[src/rtl/fft_mul_seq_ctrl_if.sv]
// Handshake bundle between the upstream stage controller (master) and the
// butterfly-multiplier sequencer (slave).
interface fft_mul_seq_ctrl_if #(
    parameter int SEL_W = 2,
    parameter int PH_W  = 1
);
    logic             en;
    logic             cont;
    logic             clr;
    logic             mul_en;
    logic [SEL_W-1:0] mul_sel;
    logic [PH_W-1:0]  phase_idx;
    logic             start_pulse;
    logic             frame_done;
    logic             busy;
    logic             overrun;

    modport master (
        output en, cont, clr,
        input  mul_en, mul_sel, phase_idx, start_pulse, frame_done, busy, overrun
    );
    modport slave (
        input  en, cont, clr,
        output mul_en, mul_sel, phase_idx, start_pulse, frame_done, busy, overrun
    );
endinterface

[src/rtl/fft_mul_seq_ctrl.sv]
// Sequencer for one FFT butterfly-multiplier stage: walks N_PHASE phases of
// SEL_PER_PHASE select slots, BURST_LEN cycles each, with registered outputs.
module fft_mul_seq_ctrl #(
    parameter int N_PHASE       = 2,
    parameter int SEL_PER_PHASE = 2,
    parameter int BURST_LEN     = 4
) (
    input logic               clk,
    input logic               rstn,
    fft_mul_seq_ctrl_if.slave bus
);
    localparam int SEL_W = (N_PHASE * SEL_PER_PHASE > 1) ? $clog2(N_PHASE * SEL_PER_PHASE) : 1;
    localparam int PH_W  = (N_PHASE > 1) ? $clog2(N_PHASE) : 1;
    localparam int BW    = (BURST_LEN > 1) ? $clog2(BURST_LEN) : 1;
    localparam int SW    = (SEL_PER_PHASE > 1) ? $clog2(SEL_PER_PHASE) : 1;

    localparam logic [BW-1:0]   B_LAST = BW'(BURST_LEN - 1);
    localparam logic [SW-1:0]   S_LAST = SW'(SEL_PER_PHASE - 1);
    localparam logic [PH_W-1:0] P_LAST = PH_W'(N_PHASE - 1);

    typedef enum logic [1:0] {IDLE, RUN, WAIT} state_t;

    state_t           state, state_n;
    logic [BW-1:0]    burst_cnt, burst_n;
    logic [SW-1:0]    slot_cnt, slot_n;
    logic [PH_W-1:0]  phase_q, phase_n;
    logic [SEL_W-1:0] sel_q, sel_n;
    logic             mul_en_q, mul_en_n;
    logic             busy_q, busy_n;
    logic             start_q, start_n;
    logic             done_q, done_n;
    logic             ovr_q, ovr_n;

    logic last_burst, last_slot, last_phase;
    assign last_burst = (burst_cnt == B_LAST);
    assign last_slot  = (slot_cnt == S_LAST);
    assign last_phase = (phase_q == P_LAST);

    always_ff @(posedge clk or negedge rstn) begin
        if (!rstn) begin
            state     <= IDLE;
            burst_cnt <= '0;
            slot_cnt  <= '0;
            phase_q   <= '0;
            sel_q     <= '0;
            mul_en_q  <= 1'b0;
            busy_q    <= 1'b0;
            start_q   <= 1'b0;
            done_q    <= 1'b0;
            ovr_q     <= 1'b0;
        end else begin
            state     <= state_n;
            burst_cnt <= burst_n;
            slot_cnt  <= slot_n;
            phase_q   <= phase_n;
            sel_q     <= sel_n;
            mul_en_q  <= mul_en_n;
            busy_q    <= busy_n;
            start_q   <= start_n;
            done_q    <= done_n;
            ovr_q     <= ovr_n;
        end
    end

    always_comb begin
        state_n = state;
        if (bus.clr) begin
            state_n = IDLE;
        end else begin
            case (state)
                IDLE, WAIT: if (bus.en) state_n = RUN;
                RUN: begin
                    if (last_burst && last_slot) begin
                        if (last_phase)    state_n = IDLE;
                        else if (!bus.cont) state_n = WAIT;
                    end
                end
                default: state_n = IDLE;
            endcase
        end
    end

    // Next values of the registered outputs and counters. At end of a
    // non-final phase mul_sel steps to the next phase's first select, so WAIT
    // already presents it.
    always_comb begin
        burst_n  = burst_cnt;
        slot_n   = slot_cnt;
        phase_n  = phase_q;
        sel_n    = sel_q;
        mul_en_n = mul_en_q;
        busy_n   = busy_q;
        start_n  = 1'b0;
        done_n   = 1'b0;
        ovr_n    = ovr_q | ((state == RUN) && bus.en);
        if (bus.clr) begin
            burst_n  = '0;
            slot_n   = '0;
            phase_n  = '0;
            sel_n    = '0;
            mul_en_n = 1'b0;
            busy_n   = 1'b0;
            ovr_n    = 1'b0;
        end else if (state != RUN) begin
            if (bus.en) begin
                mul_en_n = 1'b1;
                busy_n   = 1'b1;
                start_n  = 1'b1;
                burst_n  = '0;
                slot_n   = '0;
            end
        end else begin
            burst_n = last_burst ? '0 : burst_cnt + 1'b1;
            if (last_burst) begin
                slot_n = last_slot ? '0 : slot_cnt + 1'b1;
                if (!last_slot) begin
                    sel_n = sel_q + 1'b1;
                end else if (last_phase) begin
                    phase_n  = '0;
                    sel_n    = '0;
                    mul_en_n = 1'b0;
                    busy_n   = 1'b0;
                    done_n   = 1'b1;
                end else begin
                    phase_n = phase_q + 1'b1;
                    sel_n   = sel_q + 1'b1;
                    if (bus.cont) begin
                        start_n = 1'b1;
                    end else begin
                        mul_en_n = 1'b0;
                        busy_n   = 1'b0;
                    end
                end
            end
        end
    end

    assign bus.mul_en      = mul_en_q;
    assign bus.mul_sel     = sel_q;
    assign bus.phase_idx   = phase_q;
    assign bus.start_pulse = start_q;
    assign bus.frame_done  = done_q;
    assign bus.busy        = busy_q;
    assign bus.overrun     = ovr_q;
endmodule

[src/flat_wrapper.sv]
// flat-port wrapper written by rule: the top's interface ports become plain ports
module fft_mul_seq_ctrl_flat 
#(
    parameter int N_PHASE       = 2,
    parameter int SEL_PER_PHASE = 2,
    parameter int BURST_LEN     = 4
)
  (clk, rstn, bus_en, bus_cont, bus_clr, bus_mul_en, bus_mul_sel, bus_phase_idx, bus_start_pulse, bus_frame_done, bus_busy, bus_overrun);
  fft_mul_seq_ctrl_if #(.SEL_W(2), .PH_W(1)) bus_i ();
  input logic clk;
  input logic rstn;
  input wire logic [$bits(bus_i.en)-1:0] bus_en;
  input wire logic [$bits(bus_i.cont)-1:0] bus_cont;
  input wire logic [$bits(bus_i.clr)-1:0] bus_clr;
  output wire logic [$bits(bus_i.mul_en)-1:0] bus_mul_en;
  output wire logic [$bits(bus_i.mul_sel)-1:0] bus_mul_sel;
  output wire logic [$bits(bus_i.phase_idx)-1:0] bus_phase_idx;
  output wire logic [$bits(bus_i.start_pulse)-1:0] bus_start_pulse;
  output wire logic [$bits(bus_i.frame_done)-1:0] bus_frame_done;
  output wire logic [$bits(bus_i.busy)-1:0] bus_busy;
  output wire logic [$bits(bus_i.overrun)-1:0] bus_overrun;
  assign bus_i.en = bus_en;
  assign bus_i.cont = bus_cont;
  assign bus_i.clr = bus_clr;
  assign bus_mul_en = bus_i.mul_en;
  assign bus_mul_sel = bus_i.mul_sel;
  assign bus_phase_idx = bus_i.phase_idx;
  assign bus_start_pulse = bus_i.start_pulse;
  assign bus_frame_done = bus_i.frame_done;
  assign bus_busy = bus_i.busy;
  assign bus_overrun = bus_i.overrun;
  fft_mul_seq_ctrl #(.N_PHASE(N_PHASE), .SEL_PER_PHASE(SEL_PER_PHASE), .BURST_LEN(BURST_LEN)) u_core (.clk(clk), .rstn(rstn), .bus(bus_i));
endmodule
[config.mk]
export PLATFORM = ihp-sg13g2
export DESIGN_NAME = fft_mul_seq_ctrl_flat
export DESIGN_NICKNAME = d
export VERILOG_FILES = /design/src/rtl/fft_mul_seq_ctrl_if.sv /design/src/rtl/fft_mul_seq_ctrl.sv /design/src/flat_wrapper.sv
export SDC_FILE = /design/constraint.sdc
export NUM_CORES = 1
export LEC_CHECK = 0
export BUFFER_PORTS_ARGS = -buffer_cell sg13g2_buf_2
export CAP_MARGIN = 20
export CORE_MARGIN = 20
export CORE_UTILIZATION = 25
export DETAILED_ROUTE_END_ITERATION = 16
export GPL_ROUTABILITY_DRIVEN = 0
export PLACE_DENSITY = 0.39
export RECOVER_POWER = 100
export SLEW_MARGIN = 20
export SYNTH_ARGS = -nofsm -noshare
export SYNTH_HDL_FRONTEND = slang
export SYNTH_SLANG_ARGS = --single-unit
[constraint.sdc]
create_clock -name clk -period 0.95 [get_ports clk]
set_input_delay 0.1425 -clock clk [delete_from_list [all_inputs] [get_ports clk]]
set_output_delay 0.1425 -clock clk [all_outputs]
set_load 0.02 [all_outputs]
==> results of run 1 <==
power groups by stage:
stage / Sequential [mW] / Clock (mW) / Combinational, mW
2_1_floorplan: 0.720 / 0 / 0.0480
3_3_place_gp: 0.717 / 0 / 0.0792
3_5_place_dp: 0.717 / 0 / 0.0773
4_1_cts: 0.702 / 0.182 / 0.0780
5_1_grt: 0.701 / 0.201 / 0.0826
6_report: 0.703 / 0.171 / 0.0746
worst max-delay path by stage:
stage | to
floorplan | u_core.last_slot
global placement | u_core.state[1]
detailed placement | u_core.bus.start_pulse
CTS | u_core.bus.start_pulse
global route | u_core.bus.mul_en
finish | u_core.bus.mul_en
Yosys cell counts, drive strengths merged:
| cell type | n |
|---|---|
| nor3 | 2 |
| and3 | 1 |
| inv | 2 |
| nor2 | 2 |
| o21ai | 5 |
| nand3b | 2 |
| and2 | 1 |
| xor2 | 1 |
| nand2b | 3 |
| and4 | 2 |
| nor4 | 2 |
| mux2 | 1 |
| or4 | 2 |
| nand3 | 4 |
| nand2 | 5 |
| buf | 4 |
| nor2b | 2 |
| a21oi | 11 |
| dfrbpq | 12 |
logic make-up after synthesis:
group | Yosys count | share of synthesized area [%]
DFF | 12 | 52.2
xor gates and xnor gates | 1 | 1.29
buffers and inverters | 6 | 5.64
and+or+nand+nor | 28 | 25.9
AOI/OAI and AO/OA | 16 | 13.4
muxes | 1 | 1.61
per-stage QoR:
step	setup TNS, ns	instances	area, sq um
2_1_floorplan	0	64	1130
3_3_place_gp	0	76	1210
3_5_place_dp	0	76	1210
4_1_cts	0	79	1240
5_1_grt	-0.00376	80	1230
6_report	0	80	1230
state kept, by name, summed over array words and instances (netlist names):
signal,flops
u_core.bus.overrun,1
u_core.bus.mul_en,1
u_core.bus.mul_sel,2
u_core.state,2
u_core.last_slot,1
u_core.bus.start_pulse,1
u_core.bus.frame_done,1
u_core.bus.phase_idx,1
u_core.burst_cnt,2
critical path: stages, from the launching register on:
cell	delay (ns)
dfrbpq_1	0.23
nand2b_1	0.17
buf_1	0.15
a21oi_1	0.09
nor3_1	0.09
layer usage:
metal	share of wire (%)	wire length (um)	up-vias
Metal5	0	0	-
Metal4	0.98	21	0
Metal3	46	981	6
Metal2	53	1150	236
Metal1	-	-	270
layout make-up:
cell class / count / area share (%)
flip-flops and latches: 12 / 47.6
multi-input cells: 46 / 38.1
repair buffers: 17 / 11.2
clock buffers: 3 / 2.21
inverters: 2 / 0.882
repair_timing:
action | in CTS | in global routing
gates resized for setup | 0 | 1
setup buffers | 0 | 1
endpoints found under the setup margin | 0 | 4
==> run metrics, run 1 <==
outcome finished clean; Detailed Route WL approximately 2.2 mm; Final Setup Violations 0; r2r worst-path depth 4; Layout Skew between 0.0015 and 0.002 ns; register area ~600 sq um; drt drc 0; Syn Inst Count between 60 and 70; Routed wire per std cell around 27 um; synthesized cell area 1130 sq um; Metal2 usage under 10%; VDD IR-drop max roughly 3000 uV; Total GRT Usage between 2 and 3%; Final Hold Viols 0; vias in the first global route 549; first-pass GRT wire length around 3.4 mm; fin crit period between 0.8 and 0.9 ns; combinational power share 7.9%; chip height 107 um; number of antenna violations at the first check in global routing 0; Final #Nets 87; Die X 107 um; most frequent cells in the layout buf_1, dfrbpq_1, a21oi_1; worst slack, placed 0.0915 ns; post-synthesis sequential area ratio a little over half; TritonCTS buffer count 3; DRT Pass-1 Iters 3; GR Layer Usage Metal4 0%; Clock Sinks 12; Metal3 usage approximately 4.4%; Ys Warns 1; Req. time, crit path between 0.9 and 1 ns; DP Wirelength ~1.6 mm; Synth area leader dfrbpq_1; Clk pin slew, worst setup/hold paths 0.07 ns; Antenna Nets Post-Route 0; initial core utilization a little over a quarter; clock share of power between 10% and 20%; die area 11,500 sq um; Vias between 500 and 600; worst hold slack roughly 0.14 ns; # fillers 312; Final Max Tran Viols 0; area grow syn2layout 9.50%; Syn Area/Cell ~18 sq um; crit end category flop; Netlist cell types 24; port buffer count 12; Synth top area share between 50% and 60%; total power roughly 0.95 mW; Boundary Pins 13; final core utilization between 20% and 30%; reg2reg end u_core.bus.mul_en; switching share of total power 17.1%; row count 17; RSZ-0062 raised after global routing yes; fraction of layout cells with a size suffix above 1 12.5%; Hold Path Origin bus_clr; Slew headroom 91.3%; max cap viols 0; cts hold-fix bufs 0; H-tree depth 1; FMAX between 1000 and 1500 MHz; GRT Residual Overflow 0; clock buffer depth 2; Tcrit/Tclk final a little over 90%; P_int approximately 0.79 mW; Mapped Nets between 60 and 70; P_sw ~0.16 mW; CP arrival 0.90 ns; crit start category flop; Worst-Margin Slew about 0.22 ns; Via density ~6.4; hold depth 2; TritonCTS clock tree done; Critical Path Start u_core.state[1]; dominant cells by area after synthesis dfrbpq_1, a21oi_1, o21ai_1; Min-Delay Endpoint u_core.bus.mul_sel[0]; critical path class reg -> reg; Flop pwr share about three quarters; # Taps 0; Clk Tree Root Cell buf_2; crit path max fanout 7; GRT busiest layer Metal2; Worst-Skew Late Latency roughly 0.17 ns; R2R Setup Slk roughly 0.089 ns; HP Class in -> reg; pin count of the biggest net entering global routing 9; # diodes 0; Leak Pwr 189 nW; Yosys reg bits 12; worst flop-to-flop path startpoint u_core.state[1]; max-fanout violation count 0; power per cell area just under 800 nW/um^2; Core ar. roughly 4300 sq um; Multi-input gate area roughly 470 sq um; Iteration-0 DRC Markers 48; Final WS setup between 0.08 and 0.09 ns
No activity file was read; power rests on OpenSTA's default activity.
==> run 2, diff against run 1 <==
- PLACE_DENSITY: 0.39 -> 0.52
- clock period: 0.95 -> 1.1 ns (I/O delays scaled with it)
==> run metrics, run 2 (synthesized netlist as in run 1, its figures left out) <==
Layout Skew roughly 0.0043 ns; critical path class reg -> reg; Die X around 110 um; Clk Tree Root Cell buf_2; worst hold slack ~0.16 ns; Total GRT Usage 2.69%; crit start category flop; max-fanout violation count 0; first-pass GRT wire length 3.20 mm; Final Max Tran Viols 0; crit path max fanout 7; initial core utilization between 20% and 30%; Detailed Route WL approximately 2.0 mm; Iteration-0 DRC Markers 33; TritonCTS buffer count 3; outcome finished clean; pin count of the biggest net entering global routing 9; Worst-Margin Slew between 0.15 and 0.2 ns; GRT Residual Overflow 0; Slew headroom 92.1%; Boundary Pins 13; delay of the slowest critical-path stage between 0.2 and 0.25 ns; port buffer count 12; DP Wirelength between 1.5 and 2 mm; crit end category flop; CP arrival between 0.9 and 1 ns; row count 17; post-route setup TNS 0 ns; Slowest cell on crit path dfrbpq_1; Final Setup Violations 0; die area 11,500 sq um; Core ar. approximately 4300 sq um; postcts setup bufs 0; most frequent cells in the layout buf_1, dfrbpq_1, a21oi_1; CP cell instances nor2b_2 -> buf_1 -> nand3_1 -> a21oi_1; # Taps 0; drt drc 0; number of antenna violations at the first check in global routing 0; Final Hold Viols 0; Via density between 6 and 7; post_cts resized 0; RSZ-0062 raised after global routing no; Clk pin slew, worst setup/hold paths roughly 0.070 ns; chip height approximately 110 um; DRT Pass-1 Iters 4; Tcrit/Tclk final roughly four fifths; area grow syn2layout 7.57%; Antenna Nets Post-Route 0; max cap viols 0; HP Class in -> reg; # fillers roughly 310; cts hold-fix bufs 0; Leak Pwr a little under 200 nW; Routed wire per std cell about 25 um; Vias between 500 and 600; # diodes 0; clock buffer depth 2; Final #Nets between 80 and 90; vias in the first global route between 500 and 600; fraction of layout cells with a size suffix above 1 10.1%; power per cell area around 670 nW/um^2; VDD IR-drop max ~3200 uV; commonest non-fill, non-tap cell in the layout buf_1; FMAX between 1000 and 1500 MHz; TritonCTS clock tree done; Worst-Skew Late Latency between 0.15 and 0.2 ns; fin crit period about 0.88 ns; Clock Sinks 12; H-tree depth 1; Req. time, crit path 1.14 ns
[run 2: path summary, 6_finish.rpt]
path	startpoint	to	slack, ns	cells past startpoint
min	bus_clr	u_core.burst_cnt[0]	0.16	2
min in group asynchronous	rstn	u_core.bus.overrun	0.31	1
max reg2reg	u_core.state[0]	u_core.bus.phase_idx	0.22	4
max	u_core.state[0]	u_core.bus.phase_idx	0.22	4
max in group asynchronous	rstn	u_core.bus.start_pulse	0.55	2
min reg2reg	u_core.bus.overrun	u_core.bus.overrun	0.29	2
[run 2: power breakdown]
| part | switching [mW] | internal [mW] | total, mW |
|---|---|---|---|
| sequential | 0.00694 | 0.600 | 0.607 |
| clock | 0.0867 | 0.0547 | 0.141 |
| combinational | 0.0397 | 0.0235 | 0.0632 |
[run 2: critical path: cells and delay by family (launching register included)]
kind / cells / cell delay (ns)
compound gates: 1 / 0.09
buf+inv: 1 / 0.16
flops: 1 / 0.21
simple gates: 2 / 0.29
[run 2: cell type report]
class,instances,area [sq um],area share [%]
Clock buffer,3,27.2,2.25
Timing Repair Buffer,16,122,10.0
Multi-Input combinational cell,46,464,38.3
Inverter,2,10.9,0.898
Sequential cell,12,588,48.5
[run 2: per-stage QoR]
stage	setup slack [ns]	total power [mW]	area (sq um)	std cells	util (%)
after floorplan	0.350	0.664	1130	64	-
after global placement	0.227	0.685	1210	76	28.3
after detailed placement	0.246	0.686	1210	76	28.3
after CTS	0.217	0.821	1240	79	28.9
after global routing	0.142	0.844	1210	79	28.3
final	0.218	0.812	1210	79	28.3
[run 2: routing by layer]
| layer | vias to the layer above | global-route usage [%] | wire length (um) |
|---|---|---|---|
| Metal1 | 268 | - | - |
| Metal2 | 251 | 5.38 | 942 |
| Metal3 | 0 | 5.32 | 1060 |
| Metal4 | 0 | 0 | 0 |
| Metal5 | - | 0 | 0 |
